## src/rtl/dec_display_fmt_if.sv

```systemverilog
// Bus between the decimal display formatter and its user: conversion request,
// captured operands, status and the eight seven-segment digit fields.
interface dec_display_fmt_if #(parameter int W = 16);
  logic         start;
  logic [W-1:0] value;
  logic         sgnd;
  logic         dp_en;
  logic [2:0]   dp_pos;
  logic         busy;
  logic         done;
  logic [6:0]   d7, d6, d5, d4, d3, d2, d1, d0;

  modport master (
    output start, value, sgnd, dp_en, dp_pos,
    input  busy, done, d7, d6, d5, d4, d3, d2, d1, d0
  );

  modport slave (
    input  start, value, sgnd, dp_en, dp_pos,
    output busy, done, d7, d6, d5, d4, d3, d2, d1, d0
  );
endinterface

```

## src/rtl/dec_display_fmt.sv

```systemverilog
// Binary (signed or unsigned) to decimal converter producing blanked, signed
// seven-segment digit fields using iterative double dabble.
//
// state | meaning
// IDLE  | waiting for start, digit fields held
// LOAD  | derive sign and magnitude from captured value, clear BCD
// SHIFT | one add-3/shift iteration per cycle, W cycles
// FMT   | build and register digit fields, pulse done
module dec_display_fmt #(
  parameter int W = 16
) (
  input logic             clk,
  input logic             rst,
  dec_display_fmt_if.slave bus
);
  localparam int CW = $clog2(W);

  typedef enum logic [1:0] {IDLE, LOAD, SHIFT, FMT} state_t;

  state_t        state, state_nxt;
  logic [W-1:0]  val_q;
  logic [W-1:0]  mag;
  logic          sgnd_q;
  logic          dp_en_q;
  logic [2:0]    dp_pos_q;
  logic          neg;
  logic [31:0]   bcd;
  logic [31:0]   bcd_adj;
  logic [CW-1:0] cnt;
  logic          done_q;
  logic [6:0]    fld_q [8];
  logic [6:0]    fld   [8];
  logic [2:0]    msd;
  logic [2:0]    lo_keep;
  logic [2:0]    top;

  always_ff @(posedge clk) begin
    if (!rst) state <= IDLE;
    else      state <= state_nxt;
  end

  always_comb begin
    state_nxt = state;
    case (state)
      IDLE:    if (bus.start) state_nxt = LOAD;
      LOAD:    state_nxt = SHIFT;
      SHIFT:   if (cnt == '0) state_nxt = FMT;
      FMT:     state_nxt = IDLE;
      default: state_nxt = IDLE;
    endcase
  end

  always_comb begin
    bcd_adj = '0;
    for (int i = 0; i < 8; i++) begin
      if (bcd[4*i +: 4] >= 4'd5) bcd_adj[4*i +: 4] = bcd[4*i +: 4] + 4'd3;
      else                       bcd_adj[4*i +: 4] = bcd[4*i +: 4];
    end
  end

  // Digits above the kept range blank; the dash sits just left of the top
  // digit and falls off naturally when the top digit is already index 7.
  always_comb begin
    msd = '0;
    for (int i = 0; i < 8; i++) begin
      if (bcd[4*i +: 4] != 4'd0) msd = 3'(i);
    end
    lo_keep = dp_en_q ? dp_pos_q : 3'd0;
    top     = (msd > lo_keep) ? msd : lo_keep;
    for (int i = 0; i < 8; i++) begin
      if (3'(i) <= top)
        fld[i] = {1'b0, dp_en_q && (dp_pos_q == 3'(i)), 1'b0, bcd[4*i +: 4]};
      else if (neg && (i == int'(top) + 1))
        fld[i] = 7'h10;
      else
        fld[i] = 7'h40;
    end
  end

  always_ff @(posedge clk) begin
    if (!rst) begin
      val_q    <= '0;
      sgnd_q   <= 1'b0;
      dp_en_q  <= 1'b0;
      dp_pos_q <= '0;
      neg      <= 1'b0;
      mag      <= '0;
      bcd      <= '0;
      cnt      <= '0;
      done_q   <= 1'b0;
      for (int i = 0; i < 8; i++) fld_q[i] <= 7'h40;
    end else begin
      done_q <= 1'b0;
      case (state)
        IDLE: begin
          if (bus.start) begin
            val_q    <= bus.value;
            sgnd_q   <= bus.sgnd;
            dp_en_q  <= bus.dp_en;
            dp_pos_q <= bus.dp_pos;
          end
        end
        LOAD: begin
          neg <= sgnd_q & val_q[W-1];
          // -2^(W-1) negates to itself, which read unsigned is the right magnitude
          mag <= (sgnd_q & val_q[W-1]) ? (~val_q + W'(1)) : val_q;
          bcd <= '0;
          cnt <= CW'(W - 1);
        end
        SHIFT: begin
          {bcd, mag} <= {bcd_adj[30:0], mag, 1'b0};
          cnt        <= cnt - 1'b1;
        end
        FMT: begin
          for (int i = 0; i < 8; i++) fld_q[i] <= fld[i];
          done_q <= 1'b1;
        end
        default: ;
      endcase
    end
  end

  assign bus.busy = (state != IDLE);
  assign bus.done = done_q;
  assign bus.d0   = fld_q[0];
  assign bus.d1   = fld_q[1];
  assign bus.d2   = fld_q[2];
  assign bus.d3   = fld_q[3];
  assign bus.d4   = fld_q[4];
  assign bus.d5   = fld_q[5];
  assign bus.d6   = fld_q[6];
  assign bus.d7   = fld_q[7];
endmodule

```

## src/flat_wrapper.sv

```systemverilog
// flat-port wrapper written by rule: the top's interface ports become plain ports
module dec_display_fmt_flat 
#(
  parameter int W = 16
)
  (clk, rst, bus_start, bus_value, bus_sgnd, bus_dp_en, bus_dp_pos, bus_busy, bus_done, bus_d7, bus_d6, bus_d5, bus_d4, bus_d3, bus_d2, bus_d1, bus_d0);
  dec_display_fmt_if #(.W(W)) bus_i ();
  input logic clk;
  input logic rst;
  input wire logic [$bits(bus_i.start)-1:0] bus_start;
  input wire logic [$bits(bus_i.value)-1:0] bus_value;
  input wire logic [$bits(bus_i.sgnd)-1:0] bus_sgnd;
  input wire logic [$bits(bus_i.dp_en)-1:0] bus_dp_en;
  input wire logic [$bits(bus_i.dp_pos)-1:0] bus_dp_pos;
  output wire logic [$bits(bus_i.busy)-1:0] bus_busy;
  output wire logic [$bits(bus_i.done)-1:0] bus_done;
  output wire logic [$bits(bus_i.d7)-1:0] bus_d7;
  output wire logic [$bits(bus_i.d6)-1:0] bus_d6;
  output wire logic [$bits(bus_i.d5)-1:0] bus_d5;
  output wire logic [$bits(bus_i.d4)-1:0] bus_d4;
  output wire logic [$bits(bus_i.d3)-1:0] bus_d3;
  output wire logic [$bits(bus_i.d2)-1:0] bus_d2;
  output wire logic [$bits(bus_i.d1)-1:0] bus_d1;
  output wire logic [$bits(bus_i.d0)-1:0] bus_d0;
  assign bus_i.start = bus_start;
  assign bus_i.value = bus_value;
  assign bus_i.sgnd = bus_sgnd;
  assign bus_i.dp_en = bus_dp_en;
  assign bus_i.dp_pos = bus_dp_pos;
  assign bus_busy = bus_i.busy;
  assign bus_done = bus_i.done;
  assign bus_d7 = bus_i.d7;
  assign bus_d6 = bus_i.d6;
  assign bus_d5 = bus_i.d5;
  assign bus_d4 = bus_i.d4;
  assign bus_d3 = bus_i.d3;
  assign bus_d2 = bus_i.d2;
  assign bus_d1 = bus_i.d1;
  assign bus_d0 = bus_i.d0;
  dec_display_fmt #(.W(W)) u_core (.clk(clk), .rst(rst), .bus(bus_i));
endmodule
```

## config.mk

```make
export PLATFORM = ihp-sg13g2
export DESIGN_NAME = dec_display_fmt_flat
export DESIGN_NICKNAME = d
export VERILOG_FILES = /design/src/rtl/dec_display_fmt_if.sv /design/src/rtl/dec_display_fmt.sv /design/src/flat_wrapper.sv
export SDC_FILE = /design/constraint.sdc
export NUM_CORES = 1
export LEC_CHECK = 0
export BUFFER_PORTS_ARGS = -buffer_cell sg13g2_buf_2
export CORE_MARGIN = 20
export CORE_UTILIZATION = 28
export CTS_BUF_LIST = sg13g2_buf_8
export CTS_CLUSTER_DIAMETER = 50
export DETAILED_ROUTE_END_ITERATION = 6
export GPL_ROUTABILITY_DRIVEN = 0
export PLACE_DENSITY = 0.44
export SETUP_SLACK_MARGIN = 0.05
export SYNTH_ARGS = -nofsm -noshare
export SYNTH_HDL_FRONTEND = slang
export SYNTH_SLANG_ARGS = --single-unit
```

## constraint.sdc

```tcl
create_clock -name clk -period 1.46 [get_ports clk]
set_input_delay 0.292 -clock clk [delete_from_list [all_inputs] [get_ports clk]]
set_output_delay 0.292 -clock clk [all_outputs]
set_load 0.005 [all_outputs]
```

; ---- Word level (Yosys, flattened, before mapping)
; Memory sizes are Yosys's and may differ from the RTL's.
; Index checks and enable logic that the tools add are counted.
[word_totals]
regBits = 77
mem_count = 1
wordCells = 146
in_bits = 24
output_inout_bits = 58
ram_bits = 56
[mem_list]
columns = memory, depth, width, rd, rd_clocked_by_memory_dff, wr, line
row1 = u_core.fld_q, 8, 7, 8, 0, 8, dec_display_fmt.sv:31  ; logic [6:0] fld_q [8];
[classes]
bitwise = 10
eq_ne = 19
addsub = 11
muxes = 50
n_lt_le_gt_ge = 16
n_reduce_logical = 29
[ops]
columns = operator, count
row1 = two-way mux 7 bit, 22
row2 = "== test 4 x 32 -> 1 bit, first input constant", 4
row3 = "== test 3 x 32 -> 1 bit, first input constant", 2
row4 = case mux 32 bit (2 select lines), 1
row5 = "== test 2 x 32 -> 1 bit, first input constant", 1
row6 = ">= comparator 4 x 3 -> 1 bit, second input constant", 8
row7 = case mux 16 bit (2 select lines), 1
row8 = "adder 4 x 2 -> 4 bit, second input constant", 7
row9 = two-way mux 4 bit, 7
row10 = nonzero test 4 bit, 7
row11 = two-way mux 3 bit, 7
row12 = "adder 16 x 1 -> 16 bit, second input constant", 1
row13 = two-way mux 16 bit, 1
row14 = NOT 16 bit, 1
row15 = logical AND 1 bit, 15
row16 = "== test 3 bit, second input constant", 4
row17 = "less-or-equal comparator 3 bit, first input constant", 4
row18 = two-way mux 2 bit, 4
row19 = bitwise OR 1 bit, 8
row20 = case mux 2 bit (4 select lines), 1
row21 = case mux 4 bit (2 select lines), 1
row22 = "== test 3 x 2 -> 1 bit, second input constant", 2
row23 = "less-or-equal comparator 2 x 3 -> 1 bit, first input constant", 2
row24 = two-way mux 1 bit, 5
row25 = 16 further kinds, 19

; ---- Depth between registers and ports, before layout
; Gate-level depths: netlist (run 1).
[depth]
word_depth = 16
ltp_mapped = 9
mapped_depth_nobuf = 7

; ---- Worst setup path after synthesis (run 1)
; No wires, ideal clock.
[synth_path]
kind = reg-to-reg
startpoint = reg u_core.bcd[20]
endpoint = mem u_core.fld_q[3][6], in the netlist u_core.fld_q[0][27]
t_arrival_ps = 1267
path_stages_with_launch = 10
path_slack_ps = 54
n_path_buf = 3
required_ps = 1321
period_less_slack_ps = 1406
path_cell_list = dfrbpq_1 buf_16 nor4_2 and3_1 buf_2 a21oi_1 a221oi_1 buf_4 nor2_2 a221oi_1
[synth_rtl]
columns = element, line
row1 = from (decl), dec_display_fmt.sv:27  ; logic [31:0] bcd;
row2 = from (signal assigned), dec_display_fmt.sv:111  ; {bcd, mag} <= {bcd_adj[30:0], mag, 1'b0};
row3 = to (decl), dec_display_fmt.sv:31

==> flow_summary_export.csv, run 1 <==
group,metric,value,unit
global_routing,grt_max_degree,17,
timing,relSlewSlack,0.8699,
pwr,irDropWorstVdd,8.000,mV
final_layout,fin_nets,1161,
synth,ys_ff_latch,132,
setup_path,r2r_cells,8,
drt,finalWirelength,27460,µm
timing,finalHoldViolations,0,
timing,rsz0062_at_grt,"yes",
pwr,p_leak,1921,nW
place,dp_cells,1068,
final_layout,num-fill-cells,3038,
final_layout,final_cell_count_no_fill,1139,
clocking,hold_buffers,0,
flow_run,drv_cap,0,
place,dpl_cell_area,14810,µm²
clocking,cts_tree,"built",
timing,period_needed,1.397,ns
die,core_area,45930,µm²
clocking,htreeDepth,5,
pwr,switching_share,0.1851,
clocking,cts.path.max_buffers,3,
pwr,p_int,7.847,mW
global_routing,grt_pass1_wl,42480,µm
setup_path,path_class,"reg2reg",
timing,fin_skew,0.007462,ns
synth,synth_cell_types,35,
global_routing,track_usage,0.05546,
drt,num_vias,6188,
pwr,power.switching,1.783,mW
clocking,clkTransAtPathRegs,0.02,ns
clocking,cts_inserted_buffers,49,
final_layout,areaGrowthSynthToFinish,22.78,%
pwr,power_frac_clock,0.383,
outcome,violations,"max-fanout violations",
setup_path,cp.required,1.62,ns
synth,syn_area,13210,µm²
die,std_cell_rows,56,
clocking,clkLatencyLatePin,0.30,ns
timing,clock.fmax,715.7,MHz
timing,worstMarginPinSlew,0.3263,ns
min_path,hold_path_depth,3,
synth,synth.most_common_cell,"dfrbpq_1",
die,start_util,0.2876,
drt,drcViolationCount,0,
synth,synth.area.top_cells,"dfrbpq_1, o21ai_1, a22oi_1",
global_routing,grt_pass1_vias,6414,
synth,ys.flop_type,"dfrbpq_1",
die,die_h,257.2,µm
timing,slew_viol_final,0,
pwr,p_seq_frac,0.528,
clocking,cts.sinks,132,
timing,drv_fanout,1,
die,die_w,257.2,µm
setup_path,worstPathArrival,1.56,ns
pwr,power_frac_comb,0.090,
final_layout,diodes,0,
min_path,min_path_type,"in2reg",
setup_path,endpoint_kind,"register",
timing,setup_viol,0,
synth,avgSynthCellArea,16.05,µm²
clocking,cts_root_buf,"buf_8",
global_routing,antenna_found_initial,0,
pwr,power_density,594.0,nW/µm²
die,ioPinCount,82,
drt,drtIter0Drc,252,
drt,drtPass1Iterations,4,
drt,final_antenna_net_count,0,
die,taps,0,
setup_path,cp_max_fo,6,
synth,synth_top_cell_by_area,"dfrbpq_1",
drt,wl_per_cell,24.11,µm
timing,period_share,0.9570,
synth,yosys_warnings,1,
synth,synth_top_area_frac,0.4897,
synth,synth_commonest_cells,"dfrbpq_1, nand2_1, o21ai_1, nor2_1, buf_1",
setup_path,start_kind,"register",
synth,ys_seq_area_frac,0.4897,
synth,synth_cells,823,
final_layout,drive_gt1_frac,0.1536,
die,die-area,66140,µm²
global_routing,grt_overflow,0,
place,dp_hpwl,20690,µm
drt,viasPerCell,5.433,
final_layout,finish.instance_area,16220,µm²
outcome,status,"finished with violations",
place,port_buffers,80,
[sequential cells by signal (all words and copies together) (netlist names)]
signal and cells:
u_core.bcd 32, u_core.val_q 16, u_core.mag 16, u_core.state 2
u_core.bus.done 1, u_core.sgnd_q 1, u_core.dp_pos_q 3, u_core.neg 1
u_core.cnt 4, u_core.dp_en_q 1, u_core.fld_q 55
[worst max-delay path, cell delays in order, from the launching register on]
cell,delay (ns)
dfrbpq_1,0.19
nor4_2,0.21
and3_1,0.18
a21oi_1,0.08
a221oi_1,0.16
buf_2,0.14
nor2_2,0.08
buf_1,0.08
a221oi_1,0.13
[through the flow]
step           hold slack (ns)  setup WS (ns)    util  total power, mW  setup TNS, ns
2_1_floorplan           0.2700        0.05369       -            5.711              0
3_3_place_gp            0.2781        -0.1550  0.3225            5.920         -1.471
3_5_place_dp            0.2796        -0.1563  0.3225            5.919         -1.418
4_1_cts                 0.1898        0.05344  0.3497            9.673              0
5_1_grt                 0.2086       -0.06652  0.3531            10.03        -0.5927
6_report                0.2205        0.06282  0.3531            9.632              0
[repair_timing]
| item | 4_1_cts | 5_1_grt |
|---|---|---|
| pin swaps | 4 | 19 |
| setup buffers | 5 | 14 |
| resized for setup | 7 | 13 |
| endpoints found under the setup margin | 25 | 31 |
[power by group through the flow]
stage	Sequential (mW)	Clock, mW	Combinational [mW]
2_1_floorplan	5.09	0	0.619
3_3_place_gp	5.12	0	0.800
3_5_place_dp	5.12	0	0.798
4_1_cts	5.08	3.77	0.816
5_1_grt	5.09	3.97	0.974
6_report	5.08	3.68	0.865
[worst paths after layout]
| check | start | to | slack (ns) |
|---|---|---|---|
| worst min register to register | u_core.fld_q[0][26] | u_core.fld_q[0][26] | 0.28 |
| worst max register to register | u_core.bcd[18] | u_core.fld_q[1][27] | 0.06 |
| worst min-delay path | bus_start | u_core.state[0] | 0.22 |
| worst max-delay path | u_core.bcd[18] | u_core.fld_q[1][27] | 0.06 |
[cell usage in the layout (no fill, tap or decap), drive strengths merged]
cell type and instances:
nand2 90, nor2b 7, or2 2, buf 271, or4 1, mux2 27, xor2 13, nand4 4
xnor2 8, a221oi 9, o21ai 89, a21o 8, nand3b 3, nand3 22, nor3 9, and3 1
nor4 9, inv 32, tielo 1, dfrbpq 132, a22oi 64, a21oi 65, nor2 73, tiehi 132
and2 52, nand2b 15
[layout make-up]
cell class	instances	area [µm²]	area share
Multi-Input combinational cell	571	5590	0.3447
Sequential cell	132	6470	0.3990
Inverter	28	156.0	0.009623
Clock buffer	49	1156	0.07128
Clock inverter	4	21.77	0.001343
Tie cell	133	965.3	0.05953
Timing Repair Buffer	222	1856	0.1145
[routing by layer]
| metal | vias to the layer above | part of all wire | wire length, µm | global-route usage |
|---|---|---|---|---|
| Metal5 | - | 0 | 0 | 0 |
| Metal4 | 0 | 0.0090 | 246 | 0 |
| Metal3 | 56 | 0.48 | 13170 | 0.09668 |
| Metal2 | 2709 | 0.51 | 14040 | 0.1281 |
| Metal1 | 3423 | - | - | - |
[kinds of logic after synthesis]
family                 Yosys count  share of synthesized area
buffers and inverters          118                    0.08698
flip-flops                     132                     0.4897
AO/OA/AOI/OAI                  235                     0.1764
XOR/XNOR                        21                    0.02308
AND/OR/NAND/NOR                288                     0.1856
multiplexers                    27                    0.03710
other                            2                   0.001099
(Power assumes the default switching activity.)
==> run 2: changes to the inputs <==
ABC_AREA = 1   (was unset)
==> run 2 against run 1 <==
The flow finishes with violations (max-fanout violations, negative setup slack). Synthesized cell count decreased by 5.7%. Core utilization increased by 3.1 points. Non-clock buffer count increased by 17. Largest power group unchanged. Register-to-register slack got worse by 0.08 ns. Worst hold slack got worse by 0.030 ns. Area after synthesis decreased by 11%. Die area decreased by 9.1%. First-iteration DRC count decreased by 45%. Largest cell class unchanged.
==> flow_summary_export.csv, run 2 <==
group,metric,value,unit
global_routing,antenna_found_initial,0,
drt,viasPerCell,4.972,
synth,synth.area.top_cells,"dfrbpq_1, nand2_1, a21oi_1",
clocking,cts_inserted_buffers,49,
pwr,p_seq_frac,0.542,
synth,synth_top_cell_by_area,"dfrbpq_1",
drt,drtIter0Drc,139,
setup_path,path_class,"reg2reg",
synth,ys.flop_type,"dfrbpq_1",
final_layout,areaGrowthSynthToFinish,33.94,%
drt,num_vias,5778,
clocking,hold_buffers,0,
timing,finalHoldViolations,0,
synth,ys_seq_area_frac,0.5489,
setup_path,endpoint_kind,"register",
clocking,cts.sinks,132,
die,core_area,41060,µm²
synth,synth.most_common_cell,"nand2_1",
global_routing,grt_pass1_wl,38450,µm
global_routing,grt_max_degree,17,
final_layout,num-fill-cells,2712,
final_layout,fin_nets,1184,
timing,worstMarginPinSlew,0.2768,ns
timing,fin_skew,0.005579,ns
global_routing,grt_pass1_vias,6198,
place,port_buffers,80,
setup_path,cp_max_fo,7,
synth,ys_ff_latch,132,
final_layout,diodes,0,
die,taps,0,
setup_path,worstPathArrival,1.66,ns
min_path,min_path_type,"in2reg",
synth,yosys_warnings,1,
pwr,power_frac_clock,0.386,
timing,fin_ws,-0.02148,ns
die,start_util,0.2870,
final_layout,drive_gt1_frac,0.1997,
synth,syn_area,11780,µm²
setup_path,start_kind,"register",
die,std_cell_rows,53,
clocking,clkLatencyLatePin,0.30,ns
place,dp_cells,1103,
timing,clock.fmax,675.0,MHz
synth,avgSynthCellArea,15.18,µm²
synth,synth_commonest_cells,"nand2_1, dfrbpq_1, a21oi_1, o21ai_1, inv_1",
drt,wl_metal3,11360,µm
global_routing,track_usage,0.05463,
final_layout,final_common_cell,"nand2_1",
pwr,irDropWorstVdd,29.65,mV
outcome,status,"finished with violations",
drt,wl_metal2,12900,µm
timing,relSlewSlack,0.8896,
drt,metal4WireLength,164,µm
die,die-area,60090,µm²
drt,final_antenna_net_count,0,
pwr,power.switching,1.716,mW
timing,rsz0062_at_grt,"yes",
pwr,power_density,600.8,nW/µm²
timing,period_share,1.015,
drt,drcViolationCount,0,
final_layout,top_register,"u_core.fld_q",
pwr,switching_share,0.1809,
synth,synth_top_area_frac,0.5489,
final_layout,largestRegisters,"u_core.fld_q x55, u_core.bcd x32",
drt,finalWirelength,24430,µm
die,die_w,245.1,µm
outcome,violations,"max-fanout violations, negative setup slack",
flow_run,drv_cap,0,
final_layout,largest_reg_flops,55,
pwr,power_frac_comb,0.072,
synth,synth_cell_types,28,
synth,synth_cells,776,
final_layout,final_cell_count_no_fill,1162,
setup_path,reg2reg_slack,-0.02,ns
clocking,cts.path.max_buffers,3,
drt,wl_per_cell,21.02,µm
setup_path,cp.required,1.64,ns
drt,drtPass1Iterations,4,
clocking,htreeDepth,5,
clocking,cts_tree,"built",
global_routing,grt_overflow,0,
pwr,p_int,7.765,mW
timing,period_needed,1.481,ns
clocking,clkTransAtPathRegs,0.03,ns
pwr,p_leak,1637,nW
die,ioPinCount,82,
timing,slew_viol_final,0,
timing,setup_viol,11,
die,die_h,245.1,µm
place,dp_slack,-0.07084,ns
pwr,p_total,9.482,mW
final_layout,final_cell_mix,"nand2_1, buf_1, tiehi",
clocking,cts_root_buf,"buf_8",
timing,drv_fanout,1,
place,dp_hpwl,18960,µm
run 2: cell types whose count changed after synthesis, moves of 19 or more:
cell,before,now
nand3_1,22,42
nand2_1,90,175
and2_1,52,2
inv_1,28,79
nor2_1,71,35
a22oi_1,64,25
buf_1,66,35
mux2_1,27,0
a21oi_1,64,83
run 2: repair_timing:
action / 4_1_cts / 5_1_grt
resized for setup: 9 / 47
pin swaps: 13 / 26
setup buffers: 1 / 6
setup endpoints to repair: 29 / 47
run 2: critical path, cell delays in order (launching register included):
cell,delay (ns)
dfrbpq_1,0.18
nor2_2,0.06
nand3_1,0.08
buf_4,0.09
nor2b_2,0.06
nor2_2,0.04
nor2b_2,0.08
inv_2,0.04
a22oi_1,0.09
nand2_2,0.09
buf_2,0.09
nand3_1,0.06
nand2_2,0.12
nand2_2,0.12
nand3_1,0.11
nand2_1,0.05
run 2: area by class of cell:
cell class                 instances  area [µm²]  area share
multi-input combinational        518        4679      0.2965
sequential                       132        6476      0.4103
clock buffer                      49        1156     0.07323
inverter                          87       504.4     0.03196
tie                              133       965.3     0.06116
timing repair buffer             239        1980      0.1254
clock inverter                     4       21.77    0.001380
run 2: logic make-up after synthesis:
| kind of cell | Yosys count | share of synthesized area |
|---|---|---|
| xor gates and xnor gates | 5 | 0.006160 |
| DFF | 132 | 0.5489 |
| AOI/OAI and AO/OA | 206 | 0.1670 |
| and+or+nand+nor | 307 | 0.2114 |
| other | 2 | 0.001232 |
| buffers and inverters | 124 | 0.06530 |
run 2: worst paths after layout:
path                            start  cells past startpoint                   to
hold reg to reg   u_core.fld_q[0][24]                      2  u_core.fld_q[0][24]
hold / removal           bus_value[9]                      3      u_core.val_q[9]
setup / recovery       u_core.bcd[12]                     15  u_core.fld_q[1][12]
setup reg to reg       u_core.bcd[12]                     15  u_core.fld_q[1][12]
run 2: power by group through the flow:
stage | sequential [mW] | combinational, mW | clock (mW)
2_1_floorplan | 5.16 | 0.411 | 0
3_3_place_gp | 5.18 | 0.676 | 0
3_5_place_dp | 5.18 | 0.677 | 0
4_1_cts | 5.14 | 0.681 | 3.74
5_1_grt | 5.15 | 0.793 | 3.92
6_report | 5.14 | 0.684 | 3.66
run 2: layer usage:
layer   track usage  part of all wire  up-vias
Metal1            -                 -     3311
Metal2       0.1256              0.53     2431
Metal5            0                 0        -
Metal3      0.09573              0.47       36
Metal4            0            0.0067        0
run 2: per-stage QoR:
stage | instance area [µm²] | setup TNS (ns) | utilization | hold WS [ns]
after floorplan | 12730 | 0 | - | 0.2669
after global placement | 14360 | -0.7488 | 0.3497 | 0.2794
after detailed placement | 14360 | -0.8211 | 0.3497 | 0.2822
after CTS | 15580 | 0 | 0.3794 | 0.1591
after global routing | 15780 | -3.448 | 0.3843 | 0.1669
final | 15780 | -0.1068 | 0.3843 | 0.1908
==> run 3: changes to the inputs <==
RECOVER_POWER = 25   (was unset)
==> run 3 against run 2 <==
The run still ends with max-fanout violations, negative setup slack unresolved. Global-route usage unchanged. Routed wire length down 0.36%. Register-to-register slack is essentially flat. Worst hold slack improved by 0.00093 ns. Sequential power about the same.
==> flow_summary_export.csv, run 3 (synthesis gave the netlist of run 2 again) <==
group,metric,value,unit
die,ioPinCount,82,
pwr,p_leak,1637,nW
setup_path,cp_top_family,"simple AND/OR/NAND/NOR gates",
die,die_w,245.1,µm
final_layout,drive_gt1_frac,0.1687,
final_layout,top_register,"u_core.fld_q",
drt,finalWirelength,24340,µm
setup_path,crit_path_max_incr_delay,0.18,ns
die,start_util,0.2870,
place,port_buffers,80,
clocking,cts_root_buf,"buf_8",
timing,slew_viol_final,0,
setup_path,reg2reg_slack,-0.02,ns
global_routing,track_usage,0.05463,
drt,final_antenna_net_count,0,
setup_path,cp_max_fo,7,
global_routing,grt_pass1_wl,38450,µm
timing,fin_ws,-0.01804,ns
final_layout,largestRegisters,"u_core.fld_q x55, u_core.bcd x32",
min_path,hold_end,"u_core.val_q[9]",
global_routing,grtUsagemetal3,0.09573,
clocking,cts.sinks,132,
die,die_h,245.1,µm
global_routing,grt_max_degree,17,
clocking,cts_tree,"built",
clocking,clkTransAtPathRegs,0.03,ns
clocking,cts_inserted_buffers,49,
setup_path,rr_startpoint,"u_core.bcd[12]",
final_layout,largest_reg_flops,55,
drt,wl_metal3,11370,µm
die,core_area,41060,µm²
min_path,holdCritStartpoint,"bus_value[9]",
timing,setup_viol,8,
setup_path,cp_cell_sequence,"nor2_2, nand3_1, buf_4, nor2b_2, nor2_2, nor2b_2, inv_2, a22oi_1, nand2_2, buf_2, nand3_1, nand2_2, nand2_2, nand3_1, nand2_1",
global_routing,grt_pass1_vias,6198,
drt,drcViolationCount,0,
place,dp_slack,-0.07084,ns
global_routing,grt_busiest_layer,"Metal2",
timing,drv_fanout,1,
timing,period_share,1.012,
outcome,status,"finished with violations",
min_path,min_path_type,"in2reg",
timing,setup_tns,-0.07902,ns
drt,metal4WireLength,199,µm
flow_run,drv_cap,0,
pwr,irDropWorstVdd,29.57,mV
min_path,hold_path_depth,3,
drt,drtPass1Iterations,4,
final_layout,fin_nets,1184,
final_layout,final_common_cell,"buf_1",
final_layout,areaGrowthSynthToFinish,33.38,%
die,taps,0,
setup_path,start_kind,"register",
clocking,htreeDepth,5,
clocking,cts.path.max_buffers,3,
final_layout,diodes,0,
drt,wl_per_cell,20.95,µm
drt,drtIter0Drc,159,
drt,viasPerCell,4.972,
setup_path,path_buf_inv,3,
global_routing,antenna_found_initial,0,
global_routing,grt_overflow,0,
clocking,hold_buffers,0,
final_layout,num-fill-cells,2723,
setup_path,r2r_cells,15,
timing,rsz0062_at_grt,"yes",
global_routing,metal4_usage,0,
outcome,violations,"max-fanout violations, negative setup slack",
drt,num_vias,5778,
setup_path,worstSetupStartpoint,"u_core.bcd[12]",
timing,relSlewSlack,0.8908,
setup_path,rr_endpoint,"u_core.fld_q[1][12]",
die,std_cell_rows,53,
setup_path,path_class,"reg2reg",
timing,clock.fmax,676.6,MHz
drt,wl_metal2,12770,µm
timing,period_needed,1.478,ns
timing,finalHoldViolations,0,
die,die-area,60090,µm²
setup_path,endpoint_kind,"register",
clocking,clkLatencyLatePin,0.30,ns
setup_path,worstPathArrival,1.66,ns
timing,worstMarginPinSlew,0.2737,ns
setup_path,cp.required,1.64,ns
timing,fin_skew,0.005159,ns
final_layout,final_cell_mix,"buf_1, nand2_1, tiehi",
setup_path,slowest_stage,"dfrbpq_1",
global_routing,use_metal2,0.1256,
place,dp_hpwl,18960,µm
pwr,power_density,603.1,nW/µm²
## run 3: changes by cell type in the layout (fill, tap and decap cells not counted)
| cell | before | now |
|---|---|---|
| buf_2 | 97 | 61 |
| buf_1 | 135 | 171 |
## run 3: worst max path at each step
| stage | end | cells after the start |
|---|---|---|
| after floorplan | u_core.fld_q[1][14] | 14 |
| after global placement | u_core.fld_q[0][18] | 15 |
| after detailed placement | u_core.fld_q[0][18] | 15 |
| after CTS | u_core.fld_q[1][26] | 16 |
| after global routing | u_core.fld_q[1][17] | 14 |
| final | u_core.fld_q[1][12] | 15 |
## run 3: area by class of cell
cell class	count	area [µm²]	area share
repair buffers	239	1914	0.1218
tie cells	133	965.3	0.06142
inverters	87	504.4	0.03209
clock inverters	4	21.77	0.001385
flip-flops and latches	132	6476	0.4120
clock buffers	49	1156	0.07354
multi-input cells	518	4679	0.2977
## run 3: worst reg2reg max path: stages, from the launching register on
cell and delay (ns):
dfrbpq_1 0.18, nor2_2 0.06, nand3_1 0.08, buf_4 0.09, nor2b_2 0.06, nor2_2 0.04
nor2b_2 0.08, inv_2 0.04, a22oi_1 0.09, nand2_2 0.09, buf_2 0.09, nand3_1 0.06
nand2_2 0.12, nand2_2 0.12, nand3_1 0.11, nand2_1 0.05
## run 3: routing by layer
metal | part of all wire | up-vias
Metal5 | 0 | -
Metal4 | 0.0082 | 0
Metal1 | - | 3316
Metal2 | 0.52 | 2417
Metal3 | 0.47 | 45
## run 3: through the flow
| step | util | power (mW) | hold WS, ns | cell area (µm²) | cells |
|---|---|---|---|---|---|
| 2_1_floorplan | - | 5.571 | 0.2669 | 12730 | 907 |
| 3_5_place_dp | 0.3497 | 5.855 | 0.2822 | 14360 | 1103 |
| 4_1_cts | 0.3794 | 9.559 | 0.1591 | 15580 | 1157 |
| 5_1_grt | 0.3827 | 9.859 | 0.1669 | 15720 | 1162 |
| 3_3_place_gp | 0.3497 | 5.854 | 0.2794 | 14360 | 1103 |
| 6_report | 0.3827 | 9.478 | 0.1917 | 15720 | 1162 |
## run 3: where the power goes
part           switching, mW  internal, mW
Clock                   1.20          2.46
Combinational          0.454         0.228
Sequential            0.0625          5.08
Total                   1.71          7.76
## run 3: timing repair
action	in CTS	in global routing
hold endpoints to repair	0	0
resized for setup	9	47
pin swaps	13	26
setup buffers	1	6
setup endpoints to repair	29	47
